## src/rtl/apb_master_bridge.sv

```systemverilog
// ============================================================================
// apb_master_bridge : valid/ready command -> APB SETUP/ACCESS requester
// Optional ACCESS timeout with APB_MASTER_TIMEOUT_EN.  Revision: 1.0
// ============================================================================
`default_nettype none

module apb_master_bridge #(
  parameter int ADDR_BUS_WIDTH = 32,
  parameter int DATA_BUS_WIDTH = 32,
  parameter int TIMEOUT_CYC    = 16
) (
  input  logic                      PCLK,
  input  logic                      PRESETn,
  input  logic                      cmd_valid,
  output logic                      cmd_ready,
  input  logic                      cmd_write,
  input  logic [ADDR_BUS_WIDTH-1:0] cmd_addr,
  input  logic [DATA_BUS_WIDTH-1:0] cmd_wdata,
  output logic                      rsp_valid,
  input  logic                      rsp_ready,
  output logic [DATA_BUS_WIDTH-1:0] rsp_rdata,
  output logic                      rsp_err,
  output logic                      PSEL,
  output logic                      PENABLE,
  output logic                      PWRITE,
  output logic [ADDR_BUS_WIDTH-1:0] PADDR,
  output logic [DATA_BUS_WIDTH-1:0] PWDATA,
  input  logic [DATA_BUS_WIDTH-1:0] PRDATA,
  input  logic                      PREADY,
  input  logic                      PSLVERR
);

  typedef enum logic [1:0] {
    S_IDLE   = 2'd0,
    S_SETUP  = 2'd1,
    S_ACCESS = 2'd2,
    S_RESP   = 2'd3
  } state_t;

  state_t                    r_state, w_state_nxt;
  logic                      r_cmd_ready, w_cmd_ready_nxt;
  logic                      r_rsp_valid, w_rsp_valid_nxt;
  logic [DATA_BUS_WIDTH-1:0] r_rsp_rdata, w_rsp_rdata_nxt;
  logic                      r_rsp_err, w_rsp_err_nxt;
  logic                      r_psel, w_psel_nxt;
  logic                      r_penable, w_penable_nxt;
  logic                      r_pwrite, w_pwrite_nxt;
  logic [ADDR_BUS_WIDTH-1:0] r_paddr, w_paddr_nxt;
  logic [DATA_BUS_WIDTH-1:0] r_pwdata, w_pwdata_nxt;
  logic                      w_timeout;

`ifdef APB_MASTER_TIMEOUT_EN
  localparam int CNT_W = (TIMEOUT_CYC > 1) ? $clog2(TIMEOUT_CYC) : 1;
  localparam logic [CNT_W-1:0] C_CNT_LAST = CNT_W'(TIMEOUT_CYC - 1);

  logic [CNT_W-1:0] r_cnt, w_cnt_nxt;

  // Counter is zero on entry to ACCESS and counts ACCESS cycles spent waiting.
  always_comb begin
    w_cnt_nxt = '0;
    if (r_state == S_ACCESS) begin
      w_cnt_nxt = r_cnt + CNT_W'(1);
    end
  end

  assign w_timeout = (r_state == S_ACCESS) && (r_cnt == C_CNT_LAST);

  always_ff @(posedge PCLK or negedge PRESETn) begin
    if (!PRESETn) begin
      r_cnt <= '0;
    end else begin
      r_cnt <= w_cnt_nxt;
    end
  end
`else
  logic w_unused_timeout_cyc;
  assign w_unused_timeout_cyc = (TIMEOUT_CYC != 0);
  assign w_timeout            = 1'b0;
`endif

  always_comb begin
    w_state_nxt     = r_state;
    w_cmd_ready_nxt = r_cmd_ready;
    w_rsp_valid_nxt = r_rsp_valid;
    w_rsp_rdata_nxt = r_rsp_rdata;
    w_rsp_err_nxt   = r_rsp_err;
    w_psel_nxt      = r_psel;
    w_penable_nxt   = r_penable;
    w_pwrite_nxt    = r_pwrite;
    w_paddr_nxt     = r_paddr;
    w_pwdata_nxt    = r_pwdata;

    case (r_state)
      S_IDLE: begin
        w_cmd_ready_nxt = 1'b1;
        if (r_cmd_ready && cmd_valid) begin
          w_cmd_ready_nxt = 1'b0;
          w_psel_nxt      = 1'b1;
          w_pwrite_nxt    = cmd_write;
          w_paddr_nxt     = cmd_addr;
          w_pwdata_nxt    = cmd_wdata;
          w_state_nxt     = S_SETUP;
        end
      end
      // PREADY/PSLVERR are deliberately not looked at during SETUP.
      S_SETUP: begin
        w_penable_nxt = 1'b1;
        w_state_nxt   = S_ACCESS;
      end
      S_ACCESS: begin
        if (PREADY) begin
          w_rsp_err_nxt   = PSLVERR;
          w_rsp_rdata_nxt = r_pwrite ? '0 : PRDATA;
          w_rsp_valid_nxt = 1'b1;
          w_psel_nxt      = 1'b0;
          w_penable_nxt   = 1'b0;
          w_state_nxt     = S_RESP;
        end else if (w_timeout) begin
          w_rsp_err_nxt   = 1'b1;
          w_rsp_rdata_nxt = '0;
          w_rsp_valid_nxt = 1'b1;
          w_psel_nxt      = 1'b0;
          w_penable_nxt   = 1'b0;
          w_state_nxt     = S_RESP;
        end
      end
      S_RESP: begin
        if (rsp_ready) begin
          w_rsp_valid_nxt = 1'b0;
          w_cmd_ready_nxt = 1'b1;
          w_state_nxt     = S_IDLE;
        end
      end
      default: begin
        w_state_nxt = S_IDLE;
      end
    endcase
  end

  always_ff @(posedge PCLK or negedge PRESETn) begin
    if (!PRESETn) begin
      r_state     <= S_IDLE;
      r_cmd_ready <= 1'b0;
      r_rsp_valid <= 1'b0;
      r_rsp_rdata <= '0;
      r_rsp_err   <= 1'b0;
      r_psel      <= 1'b0;
      r_penable   <= 1'b0;
      r_pwrite    <= 1'b0;
      r_paddr     <= '0;
      r_pwdata    <= '0;
    end else begin
      r_state     <= w_state_nxt;
      r_cmd_ready <= w_cmd_ready_nxt;
      r_rsp_valid <= w_rsp_valid_nxt;
      r_rsp_rdata <= w_rsp_rdata_nxt;
      r_rsp_err   <= w_rsp_err_nxt;
      r_psel      <= w_psel_nxt;
      r_penable   <= w_penable_nxt;
      r_pwrite    <= w_pwrite_nxt;
      r_paddr     <= w_paddr_nxt;
      r_pwdata    <= w_pwdata_nxt;
    end
  end

  assign cmd_ready = r_cmd_ready;
  assign rsp_valid = r_rsp_valid;
  assign rsp_rdata = r_rsp_rdata;
  assign rsp_err   = r_rsp_err;
  assign PSEL      = r_psel;
  assign PENABLE   = r_penable;
  assign PWRITE    = r_pwrite;
  assign PADDR     = r_paddr;
  assign PWDATA    = r_pwdata;

endmodule

`default_nettype wire

```

## config.mk

```make
export PLATFORM = asap7
export DESIGN_NAME = apb_master_bridge
export DESIGN_NICKNAME = d
export VERILOG_FILES = /design/src/rtl/apb_master_bridge.sv
export SDC_FILE = /design/constraint.sdc
export NUM_CORES = 1
export LEC_CHECK = 0
export BUFFER_PORTS_ARGS = -buffer_cell BUFx2_ASAP7_75t_R
export CORE_AREA = 1.5 1.5 15 15.2
export CORNER = TC
export CTS_CLUSTER_DIAMETER = 8
export CTS_CLUSTER_SIZE = 24
export DETAILED_ROUTE_END_ITERATION = 16
export DIE_AREA = 0 0 16.5 16.7
export GPL_ROUTABILITY_DRIVEN = 0
export PLACE_DENSITY = 0.66
export SETUP_SLACK_MARGIN = 10.0
export SYNTH_ARGS = -nofsm -noshare
export SYNTH_HDL_FRONTEND = slang
export SYNTH_SLANG_ARGS = --single-unit
```

## constraint.sdc

```tcl
# times in ps, capacitances in fF
create_clock -name PCLK -period 315 [get_ports PCLK]
set_clock_uncertainty 10 [all_clocks]
set_input_delay 31.5 -clock PCLK [delete_from_list [all_inputs] [get_ports PCLK]]
set_output_delay 31.5 -clock PCLK [all_outputs]
set_load 2 [all_outputs]
```

==> flow_summary.ini, run 1 <==
[outcome]
status = complete, no violations

[final_layout]
antenna_cells = 0
area_delta_synth_final_pct = 43.0
final_cell_count_no_fill = 1010
layout-drive-gt1-share_pct = 50.0
fin_nets = 1010
fillers = 897

[clock_tree]
cts_root_buf = BUFx4
clkTransAtPathRegs_ps = 29
cts_buffers = 9
cts_sinks = 104
clock_latency_ps = 66
htreeDepth = 3
cts_buffer_depth = 2
cts_tree = done

[route]
wl_per_cell_um = 1.98
route.m3.wl_um = 1000
totalWireLength_um = 2000
m4_length_um = 210
drt_iter0_drc = 114
drc_errors = 0
num_vias = 6288
wl_m2_um = 645
ant_nets = 0
via_per_inst = 6.23
dr.pass1.iters = 4

[critical_path]
r2r_setup_slack_ps = 24
worstPathRequired_ps = 274
r2r-end = PWDATA[27]$_DFFE_PN0P_
end_kind = output pin
crit_path_max_incr_delay_ps = 76
worstPathMaxFanout = 38
critPathKind = reg2out
rr_worst_depth = 4
r2r-start = r_state[0]$_DFFE_PN0P_
crit_chain = INVx3 > BUFx6f > BUFx2
cp_slowest_cell = DFFASRHQNx1
worst-path-buf-inv = 3
critical_path_arrival_ps = 251
startpoint_type = flip-flop
critPathTopFamily = buffers and inverters

[power]
netSwitchingFraction_pct = 37.5
intPower_w = 0.00123
p_leak_nw = 69.8
ir_drop_mv = 4.06
seq_power_share_pct = 36.1
p_sw_w = 0.000735
clkPwrFrac_pct = 10.9
power_frac_comb_pct = 53.0
p_per_area_nw_per_um2 = 19200

[yosys]
synth_commonest_cells = 104 x DFFASRHQNx1, 103 x INVx1, 65 x AND4x1, 38 x AO21x1, 36 x OA21x2
synth_area_um2 = 71.4
synth_top_area_cell = DFFASRHQNx1
syn_avg_cell_area_um2 = 0.143
ys_warn_count = 1
synth_cell_types = 21
synth_async_sr_flop_share_pct = 100
yosysMostFrequentCell = DFFASRHQNx1
yosysSeqAreaShare_pct = 55.3
ys.flop_type = DFFASRHQNx1
synthTopCellsByArea = DFFASRHQNx1 55%, AND4x1 9.3%, INVx1 6.3%, OA21x2 5.1%, AO21x1 4.7%
syn_inst = 500
yosysTopAreaCellShare_pct = 55.3
ys_seq_elements = 104

[die]
core_um2 = 182
fp.dieW_um = 16.5
die_y_um = 16.7
dieArea_um2 = 276
io_pins = 205
num_rows = 50
initial_core_util_pct = 39.3

[sta]
tightest_slew_ps = 199
setup_viol = 0
post-route-period-util_pct = 92.8
drv_slew = 0
relSlewSlack_pct = 37.8
rsz0062_at_grt = no
fmax_mhz = 3420
hold_viol = 0
fin_crit_ps = 292
final.setup.tns_ps = 0

[min_path]
worstHoldStart = cmd_addr[7]
min_to = PADDR[7]$_DFFE_PN0P_
holdPathStages = 4
worstHoldPathType = in2reg

[grt]
grt-ovfl-total = 0
grtUsageTotal_pct = 8.41
grt_pass1_wl_um = 2960
grt_max_degree = 66
grt_pass1_vias = 5786

[run]
maxCapViolCount = 0

[place]
hpwl_um = 1390
io_buffers = 204
dp.cells = 878
worst register-to-register path: stages, from the launching register on:
cell and delay [ps]:
DFFASRHQNx1 94, INVx2 20, OR4x1 51, BUFx6f 41, AO21x2 71
worst max path at each step:
stage                                       from               endpoint  slack [ps]  cells after the start
after detailed placement  r_state[0]$_DFFE_PN0P_  PADDR[17]$_DFFE_PN0P_          46                      4
final                      cmd_ready$_DFFE_PN0P_              cmd_ready          23                      3
after floorplan           r_state[0]$_DFFE_PN0P_   PADDR[0]$_DFFE_PN0P_          82                      6
after global placement    r_state[0]$_DFFE_PN0P_  PADDR[11]$_DFFE_PN0P_          50                      4
after CTS                  cmd_ready$_DFFE_PN0P_              cmd_ready          16                      3
after global routing       cmd_ready$_DFFE_PN0P_              cmd_ready          16                      3
what timing repair did:
item	in CTS	in global routing
setup buffers	0	5
hold endpoints to repair	109	30
setup endpoints to repair	1	1
hold buffers	83	30
resized for setup	1	0
per-stage QoR:
step	setup WS (ps)	hold slack (ps)	total power (W)	utilization [%]	cell area (um2)
6_report	22.5	3.11	0.00196	56.2	102
5_1_grt	16.2	0.0385	0.00203	56.2	102
4_1_cts	15.8	0.0910	0.00195	54.8	99.4
3_5_place_dp	46.4	43.8	0.00172	50.5	91.7
3_3_place_gp	50.1	44.4	0.00171	50.5	91.7
2_1_floorplan	81.8	0.337	0.00144	-	75.9
layout make-up:
type	instances	area, um2	share of cell area (%)
clock buffers	12	1.47	1.44
repair buffers	335	25.0	24.6
inverters	105	4.65	4.56
flip-flops and latches	104	39.4	38.6
clock inverters	2	0.160	0.157
well taps	100	2.92	2.86
multi-input cells	248	23.8	23.3
tie cells	104	4.55	4.46
per-layer routing:
metal / GRT usage (%) / vias to the layer above / share of wire, %
M7: 0 / - / 0
M6: 0 / 3 / 0
M5: 4.01 / 5 / 7.3
M4: 2.45 / 152 / 10
M3: 17.3 / 504 / 50
M2: 17.3 / 3285 / 32
M1: - / 2339 / -
flip-flops by register name (all words and copies together), names as in the netlist:
register / count
rsp_err: 1
rsp_rdata: 32
PADDR: 32
r_state: 2
rsp_valid: 1
cmd_ready: 1
PWDATA: 32
PWRITE: 1
PENABLE: 1
PSEL: 1
power groups by stage:
| stage | registers (W) | logic [W] | clock network [W] |
|---|---|---|---|
| 3_3_place_gp | 0.000719 | 0.000995 | 0 |
| 2_1_floorplan | 0.000710 | 0.000727 | 0 |
| 4_1_cts | 0.000709 | 0.00103 | 0.000216 |
| 6_report | 0.000708 | 0.00104 | 0.000213 |
| 3_5_place_dp | 0.000721 | 0.00100 | 0 |
| 5_1_grt | 0.000717 | 0.00109 | 0.000227 |
placed cells by master, fill, tap and decap left out:
master	netlist	routed
AND2x2	35	35
AND3x1	1	1
AND4x1	65	65
AO21x1	38	38
AO21x2	30	30
AOI21x1	2	2
BUFx10	0	2
BUFx2	34	316
BUFx3	3	14
BUFx4	0	9
BUFx6f	5	4
BUFx8	0	2
DFFASRHQNx1	104	104
INVx1	103	102
INVx2	2	2
INVx3	0	2
INVx4	0	1
NAND2x1	1	1
NAND2x2	1	1
NOR2x1	2	2
OA211x2	1	1
OA21x2	36	36
OAI21x1	1	1
OR3x1	34	34
OR4x1	1	1
TIEHIx1	1	104
kinds of logic after synthesis:
kind of cell           synth area share (%)
AOI/OAI and AO/OA                      14.8
buffers and inverters                  11.3
DFF                                    55.3
other                                0.0613
and+or+nand+nor                        18.6
Note: power is estimated with default switching activity, not from simulation.
==> run 2: changes to the inputs <==
--- a/config.mk
+++ b/config.mk
@@ -6,12 +6,12 @@
 export NUM_CORES = 1
 export LEC_CHECK = 0
 export BUFFER_PORTS_ARGS = -buffer_cell BUFx2_ASAP7_75t_R
-export CORE_AREA = 1.5 1.5 15 15.2
+export CORE_AREA = 1 1 14.5 14.7
 export CORNER = TC
 export CTS_CLUSTER_DIAMETER = 8
 export CTS_CLUSTER_SIZE = 24
 export DETAILED_ROUTE_END_ITERATION = 16
-export DIE_AREA = 0 0 16.5 16.7
+export DIE_AREA = 0 0 15.5 15.7
 export GPL_ROUTABILITY_DRIVEN = 0
 export PLACE_DENSITY = 0.66
 export SETUP_SLACK_MARGIN = 10.0
==> run 2 against run 1 <==
Combinational power about the same; total power is 0.54% higher; sequential cell count unchanged; clock-buffer cell count rose by 2; non-clock buffer count grew 4; die area down 12%; critical path type unchanged; cell count grew 0.59%; design area grew 0.39%; worst hold slack better by 1.9 ps; first-iteration DRC count increased by 50%; critical path depth is the same.
==> flow_summary.ini, run 2 (synthesis gave the netlist of run 1 again) <==
[power]
ir_drop_mv = 4.00
p_per_area_nw_per_um2 = 19300
p_leak_nw = 69.9
power_w = 0.00197

[clock_tree]
cts_buffers = 9
cts_setup_buffers = 0
htreeDepth = 3
cts-resized-gates = 0
cts_buffer_depth = 2
hold_buffers = 100
clock_latency_ps = 68
cts_tree = done
cts_sinks = 104
cts_root_buf = BUFx4
clkTransAtPathRegs_ps = 32

[min_path]
worstHoldStart = cmd_wdata[13]
min_to = PWDATA[13]$_DFFE_PN0P_
worstHoldPathType = in2reg
holdPathStages = 4

[critical_path]
worstPathMaxFanout = 28
crit_chain = INVx2 > BUFx3 > BUFx2
rr_worst_depth = 4
startpoint_type = flip-flop
cp_num_cells = 3
r2r_setup_slack_ps = 32
r2r-start = r_state[0]$_DFFE_PN0P_
r2r-end = PADDR[3]$_DFFE_PN0P_
end_kind = output pin
worstPathRequired_ps = 274
worst-path-buf-inv = 3
critPathKind = reg2out
critical_path_arrival_ps = 246
cp_slowest_cell = DFFASRHQNx1
crit_path_max_incr_delay_ps = 77
critPathTopFamily = buffers and inverters

[outcome]
status = complete, no violations

[route]
totalWireLength_um = 1920
num_vias = 6319
wl_per_cell_um = 1.89
drt_iter0_drc = 171
dr.pass1.iters = 3
ant_nets = 0
via_per_inst = 6.22
drc_errors = 0

[final_layout]
final_common_cell = BUFx2
fin_nets = 1014
fillers = 923
layout-drive-gt1-share_pct = 50.3
antenna_cells = 0
final_cell_mix = 325 x BUFx2, 104 x DFFASRHQNx1, 104 x TIEHIx1
fin_util_pct = 56.4
area_delta_synth_final_pct = 43.5

[sta]
fin_crit_ps = 287
hold_viol = 0
rsz0062_at_grt = no
post-route-period-util_pct = 91.2
final.setup.tns_ps = 0
fmax_mhz = 3480
setup_viol = 0
worst_slack_ps = 27.7
drv_slew = 0
tightest_slew_ps = 175
relSlewSlack_pct = 45.3

[die]
fp.dieW_um = 15.5
die_y_um = 15.7
core_um2 = 182
io_pins = 205
initial_core_util_pct = 39.3
num_rows = 50
dieArea_um2 = 243

[grt]
grt_max_degree = 67
grt_pass1_vias = 6088
grt_pass1_wl_um = 2980
grtUsageTotal_pct = 9.43
grt-ovfl-total = 0

[place]
hpwl_um = 1290
io_buffers = 204
place_ws_ps = 48.4

[run]
maxCapViolCount = 0
==> run 2: where the power goes <==
part | switching [W] | internal, W | total, W
clock | 0.000129 | 0.000109 | 0.000239
sequential | 0.0000633 | 0.000645 | 0.000708
combinational | 0.000544 | 0.000481 | 0.00103
total | 0.000737 | 0.00124 | 0.00197
==> run 2: per-stage QoR <==
| stage | instances | hold slack, ps | cell area (um2) |
|---|---|---|---|
| after detailed placement | 879 | 45.9 | 91.6 |
| after CTS | 995 | 0.260 | 101 |
| after global routing | 1016 | 0.287 | 102 |
| after floorplan | 603 | 0.337 | 75.9 |
| after global placement | 879 | 45.0 | 91.6 |
| final | 1016 | 5.01 | 102 |
==> run 2: area by class of cell <==
| cell class | count | area (um2) | area share [%] |
|---|---|---|---|
| Sequential cell | 104 | 39.4 | 38.5 |
| Timing Repair Buffer | 339 | 25.1 | 24.5 |
| Multi-Input combinational cell | 248 | 23.8 | 23.2 |
| Inverter | 105 | 4.64 | 4.53 |
| Tie cell | 104 | 4.55 | 4.44 |
| Tap cell | 100 | 2.92 | 2.85 |
| Clock buffer | 14 | 1.78 | 1.74 |
| Clock inverter | 2 | 0.204 | 0.199 |
==> run 2: tightest hold or removal path, stage by stage <==
cell    delay, ps
BUFx2          16
BUFx2          18
AND4x1         15
AO21x1         18
==> run 2: worst max-delay path by stage <==
| stage | from | end | slack, ps |
|---|---|---|---|
| 2_1_floorplan | r_state[0]$_DFFE_PN0P_ | PADDR[0]$_DFFE_PN0P_ | 82 |
| 3_3_place_gp | r_state[0]$_DFFE_PN0P_ | PADDR[11]$_DFFE_PN0P_ | 52 |
| 3_5_place_dp | r_state[0]$_DFFE_PN0P_ | PADDR[11]$_DFFE_PN0P_ | 48 |
| 4_1_cts | cmd_ready$_DFFE_PN0P_ | cmd_ready | 28 |
| 5_1_grt | cmd_ready$_DFFE_PN0P_ | cmd_ready | 15 |
| 6_report | cmd_ready$_DFFE_PN0P_ | cmd_ready | 28 |
==> run 2: routing by layer <==
metal,vias up,track usage (%),wire length [um]
M7,-,0,0
M6,0,0,0
M5,0,3.77,123
M4,144,2.92,175
M3,456,19.8,981
M2,3370,19.5,639
M1,2349,-,-
==> run 3: changes to the inputs <==
--- a/config.mk
+++ b/config.mk
@@ -6,14 +6,14 @@
 export NUM_CORES = 1
 export LEC_CHECK = 0
 export BUFFER_PORTS_ARGS = -buffer_cell BUFx2_ASAP7_75t_R
-export CORE_AREA = 1 1 14.5 14.7
+export CORE_AREA = 1 1 13.1 16.3
 export CORNER = TC
 export CTS_CLUSTER_DIAMETER = 8
 export CTS_CLUSTER_SIZE = 24
 export DETAILED_ROUTE_END_ITERATION = 16
-export DIE_AREA = 0 0 15.5 15.7
+export DIE_AREA = 0 0 14.1 17.3
 export GPL_ROUTABILITY_DRIVEN = 0
-export PLACE_DENSITY = 0.66
+export PLACE_DENSITY = 0.65
 export SETUP_SLACK_MARGIN = 10.0
 export SYNTH_ARGS = -nofsm -noshare
 export SYNTH_HDL_FRONTEND = slang
==> run 3 against run 2 <==
Critical path depth did not move; register-to-register slack improved by 2 ps; clock-buffer cell count did not move; sequential cell count did not move; critical endpoint unchanged; largest power group unchanged; sequential share of layout area rose by 0.29 points; total power fell by 0.72%; worst setup slack got worse by 5.0 ps; largest cell class unchanged.
==> flow_summary.ini, run 3 (synthesis gave the netlist of run 1 again) <==
[clock_tree]
cts_buffers = 9
htreeDepth = 3
cts_buffer_depth = 2
clkTransAtPathRegs_ps = 28
cts_sinks = 104
cts_tree = done
cts_root_buf = BUFx4
clock_latency_ps = 67

[critical_path]
startpoint_type = flip-flop
worstPathMaxFanout = 28
r2r-end = rsp_rdata[11]$_DFFE_PN0P_
r2r_setup_slack_ps = 34
critPathKind = reg2out
r2r-start = r_state[1]$_DFFE_PN0P_
worstPathRequired_ps = 274
rr_worst_depth = 4
critical_path_arrival_ps = 251
end_kind = output pin

[grt]
grt_pass1_wl_um = 2850
grt-ovfl-total = 0
grt_max_degree = 103
grt_pass1_vias = 5984
grtUsageTotal_pct = 9.07

[die]
num_rows = 56
dieArea_um2 = 244
die_y_um = 17.3
io_pins = 205
initial_core_util_pct = 39.2
core_um2 = 182
fp.dieW_um = 14.1

[power]
ir_drop_mv = 4.03
p_leak_nw = 69.0
p_per_area_nw_per_um2 = 19300

[sta]
relSlewSlack_pct = 52.3
hold_viol = 0
setup_viol = 0
fmax_mhz = 3420
final.setup.tns_ps = 0
fin_crit_ps = 292
tightest_slew_ps = 153
hold_slack_ps = 3.61
rsz0062_at_grt = no
worst_slack_ps = 22.7
post-route-period-util_pct = 92.8
drv_slew = 0

[final_layout]
area_delta_synth_final_pct = 42.4
fillers = 943
fin_nets = 999
fin_area_um2 = 102
multi_input_area_um2 = 23.8
seqCellArea_um2 = 39.4
antenna_cells = 0
final_common_cell = BUFx2
final_cell_mix = 310 x BUFx2, 104 x DFFASRHQNx1, 104 x TIEHIx1
layout-drive-gt1-share_pct = 49.4
fin_util_pct = 55.8

[route]
num_vias = 6186
ant_nets = 0
via_per_inst = 6.11
wl_per_cell_um = 1.80
drc_errors = 0
drt_iter0_drc = 123
dr.pass1.iters = 4
totalWireLength_um = 1820

[outcome]
status = complete, no violations

[place]
io_buffers = 204
place_ws_ps = 42.2
hpwl_um = 1270
postPlaceCellArea_um2 = 92.0

[min_path]
min_to = PADDR[2]$_DFFE_PN0P_
holdPathStages = 4
worstHoldStart = cmd_addr[2]
worstHoldPathType = in2reg

[run]
maxCapViolCount = 0
[run 3: cell types whose count changed in the layout (fill, tap and decap cells not counted)]
| cell | before | now |
|---|---|---|
| BUFx10 | 3 | 1 |
| BUFx2 | 325 | 310 |
| BUFx3 | 12 | 10 |
| BUFx6f | 3 | 5 |
| BUFx8 | 1 | 3 |
| INVx2 | 3 | 2 |
| INVx3 | 0 | 1 |
| INVx5 | 2 | 1 |
[run 3: area by class of cell]
class / count / area share (%)
Sequential cell: 104 / 38.8
Multi-Input combinational cell: 248 / 23.4
Timing Repair Buffer: 324 / 23.7
Tie cell: 104 / 4.48
Tap cell: 112 / 3.21
Inverter: 105 / 4.58
Clock buffer: 14 / 1.69
Clock inverter: 1 / 0.100
[run 3: worst max path at each step]
stage	from	to	slack, ps	cells past startpoint
final	cmd_ready$_DFFE_PN0P_	cmd_ready	23	3
after floorplan	r_state[0]$_DFFE_PN0P_	PADDR[0]$_DFFE_PN0P_	82	6
after global placement	r_state[1]$_DFFE_PN0P_	rsp_rdata[14]$_DFFE_PN0P_	44	4
after global routing	cmd_ready$_DFFE_PN0P_	cmd_ready	13	3
after CTS	cmd_ready$_DFFE_PN0P_	cmd_ready	17	3
after detailed placement	r_state[1]$_DFFE_PN0P_	rsp_rdata[14]$_DFFE_PN0P_	42	4
[run 3: worst max-delay path: stages (launching register included)]
cell and delay (ps):
DFFASRHQNx1 73, INVx3 33, BUFx6f 37, BUFx2 30
[run 3: power by group]
group / internal [W] / switching, W / total, W
clock: 0.000102 / 0.000121 / 0.000223
combinational: 0.000485 / 0.000543 / 0.00103
sequential: 0.000645 / 0.0000617 / 0.000707
[run 3: metrics by stage]
stage                     power, W  cells
final                      0.00196   1012
after global placement     0.00171    890
after CTS                  0.00196   1000
after detailed placement   0.00172    890
after floorplan            0.00144    603
after global routing       0.00203   1012
[run 3: repair_timing]
action	4_1_cts	5_1_grt
resized for setup	1	0
cloned	0	0
setup buffers	0	1
hold buffers	95	11
endpoints found under the setup margin	1	1
hold endpoints to repair	125	11
[run 3: layer usage]
metal	wire length (um)	global-route usage (%)	vias up
M1	-	-	2318
M3	849	17.1	509
M6	0	0	0
M7	0	0	-
M2	633	20.5	3259
M4	250	3.59	100
M5	86	3.70	0
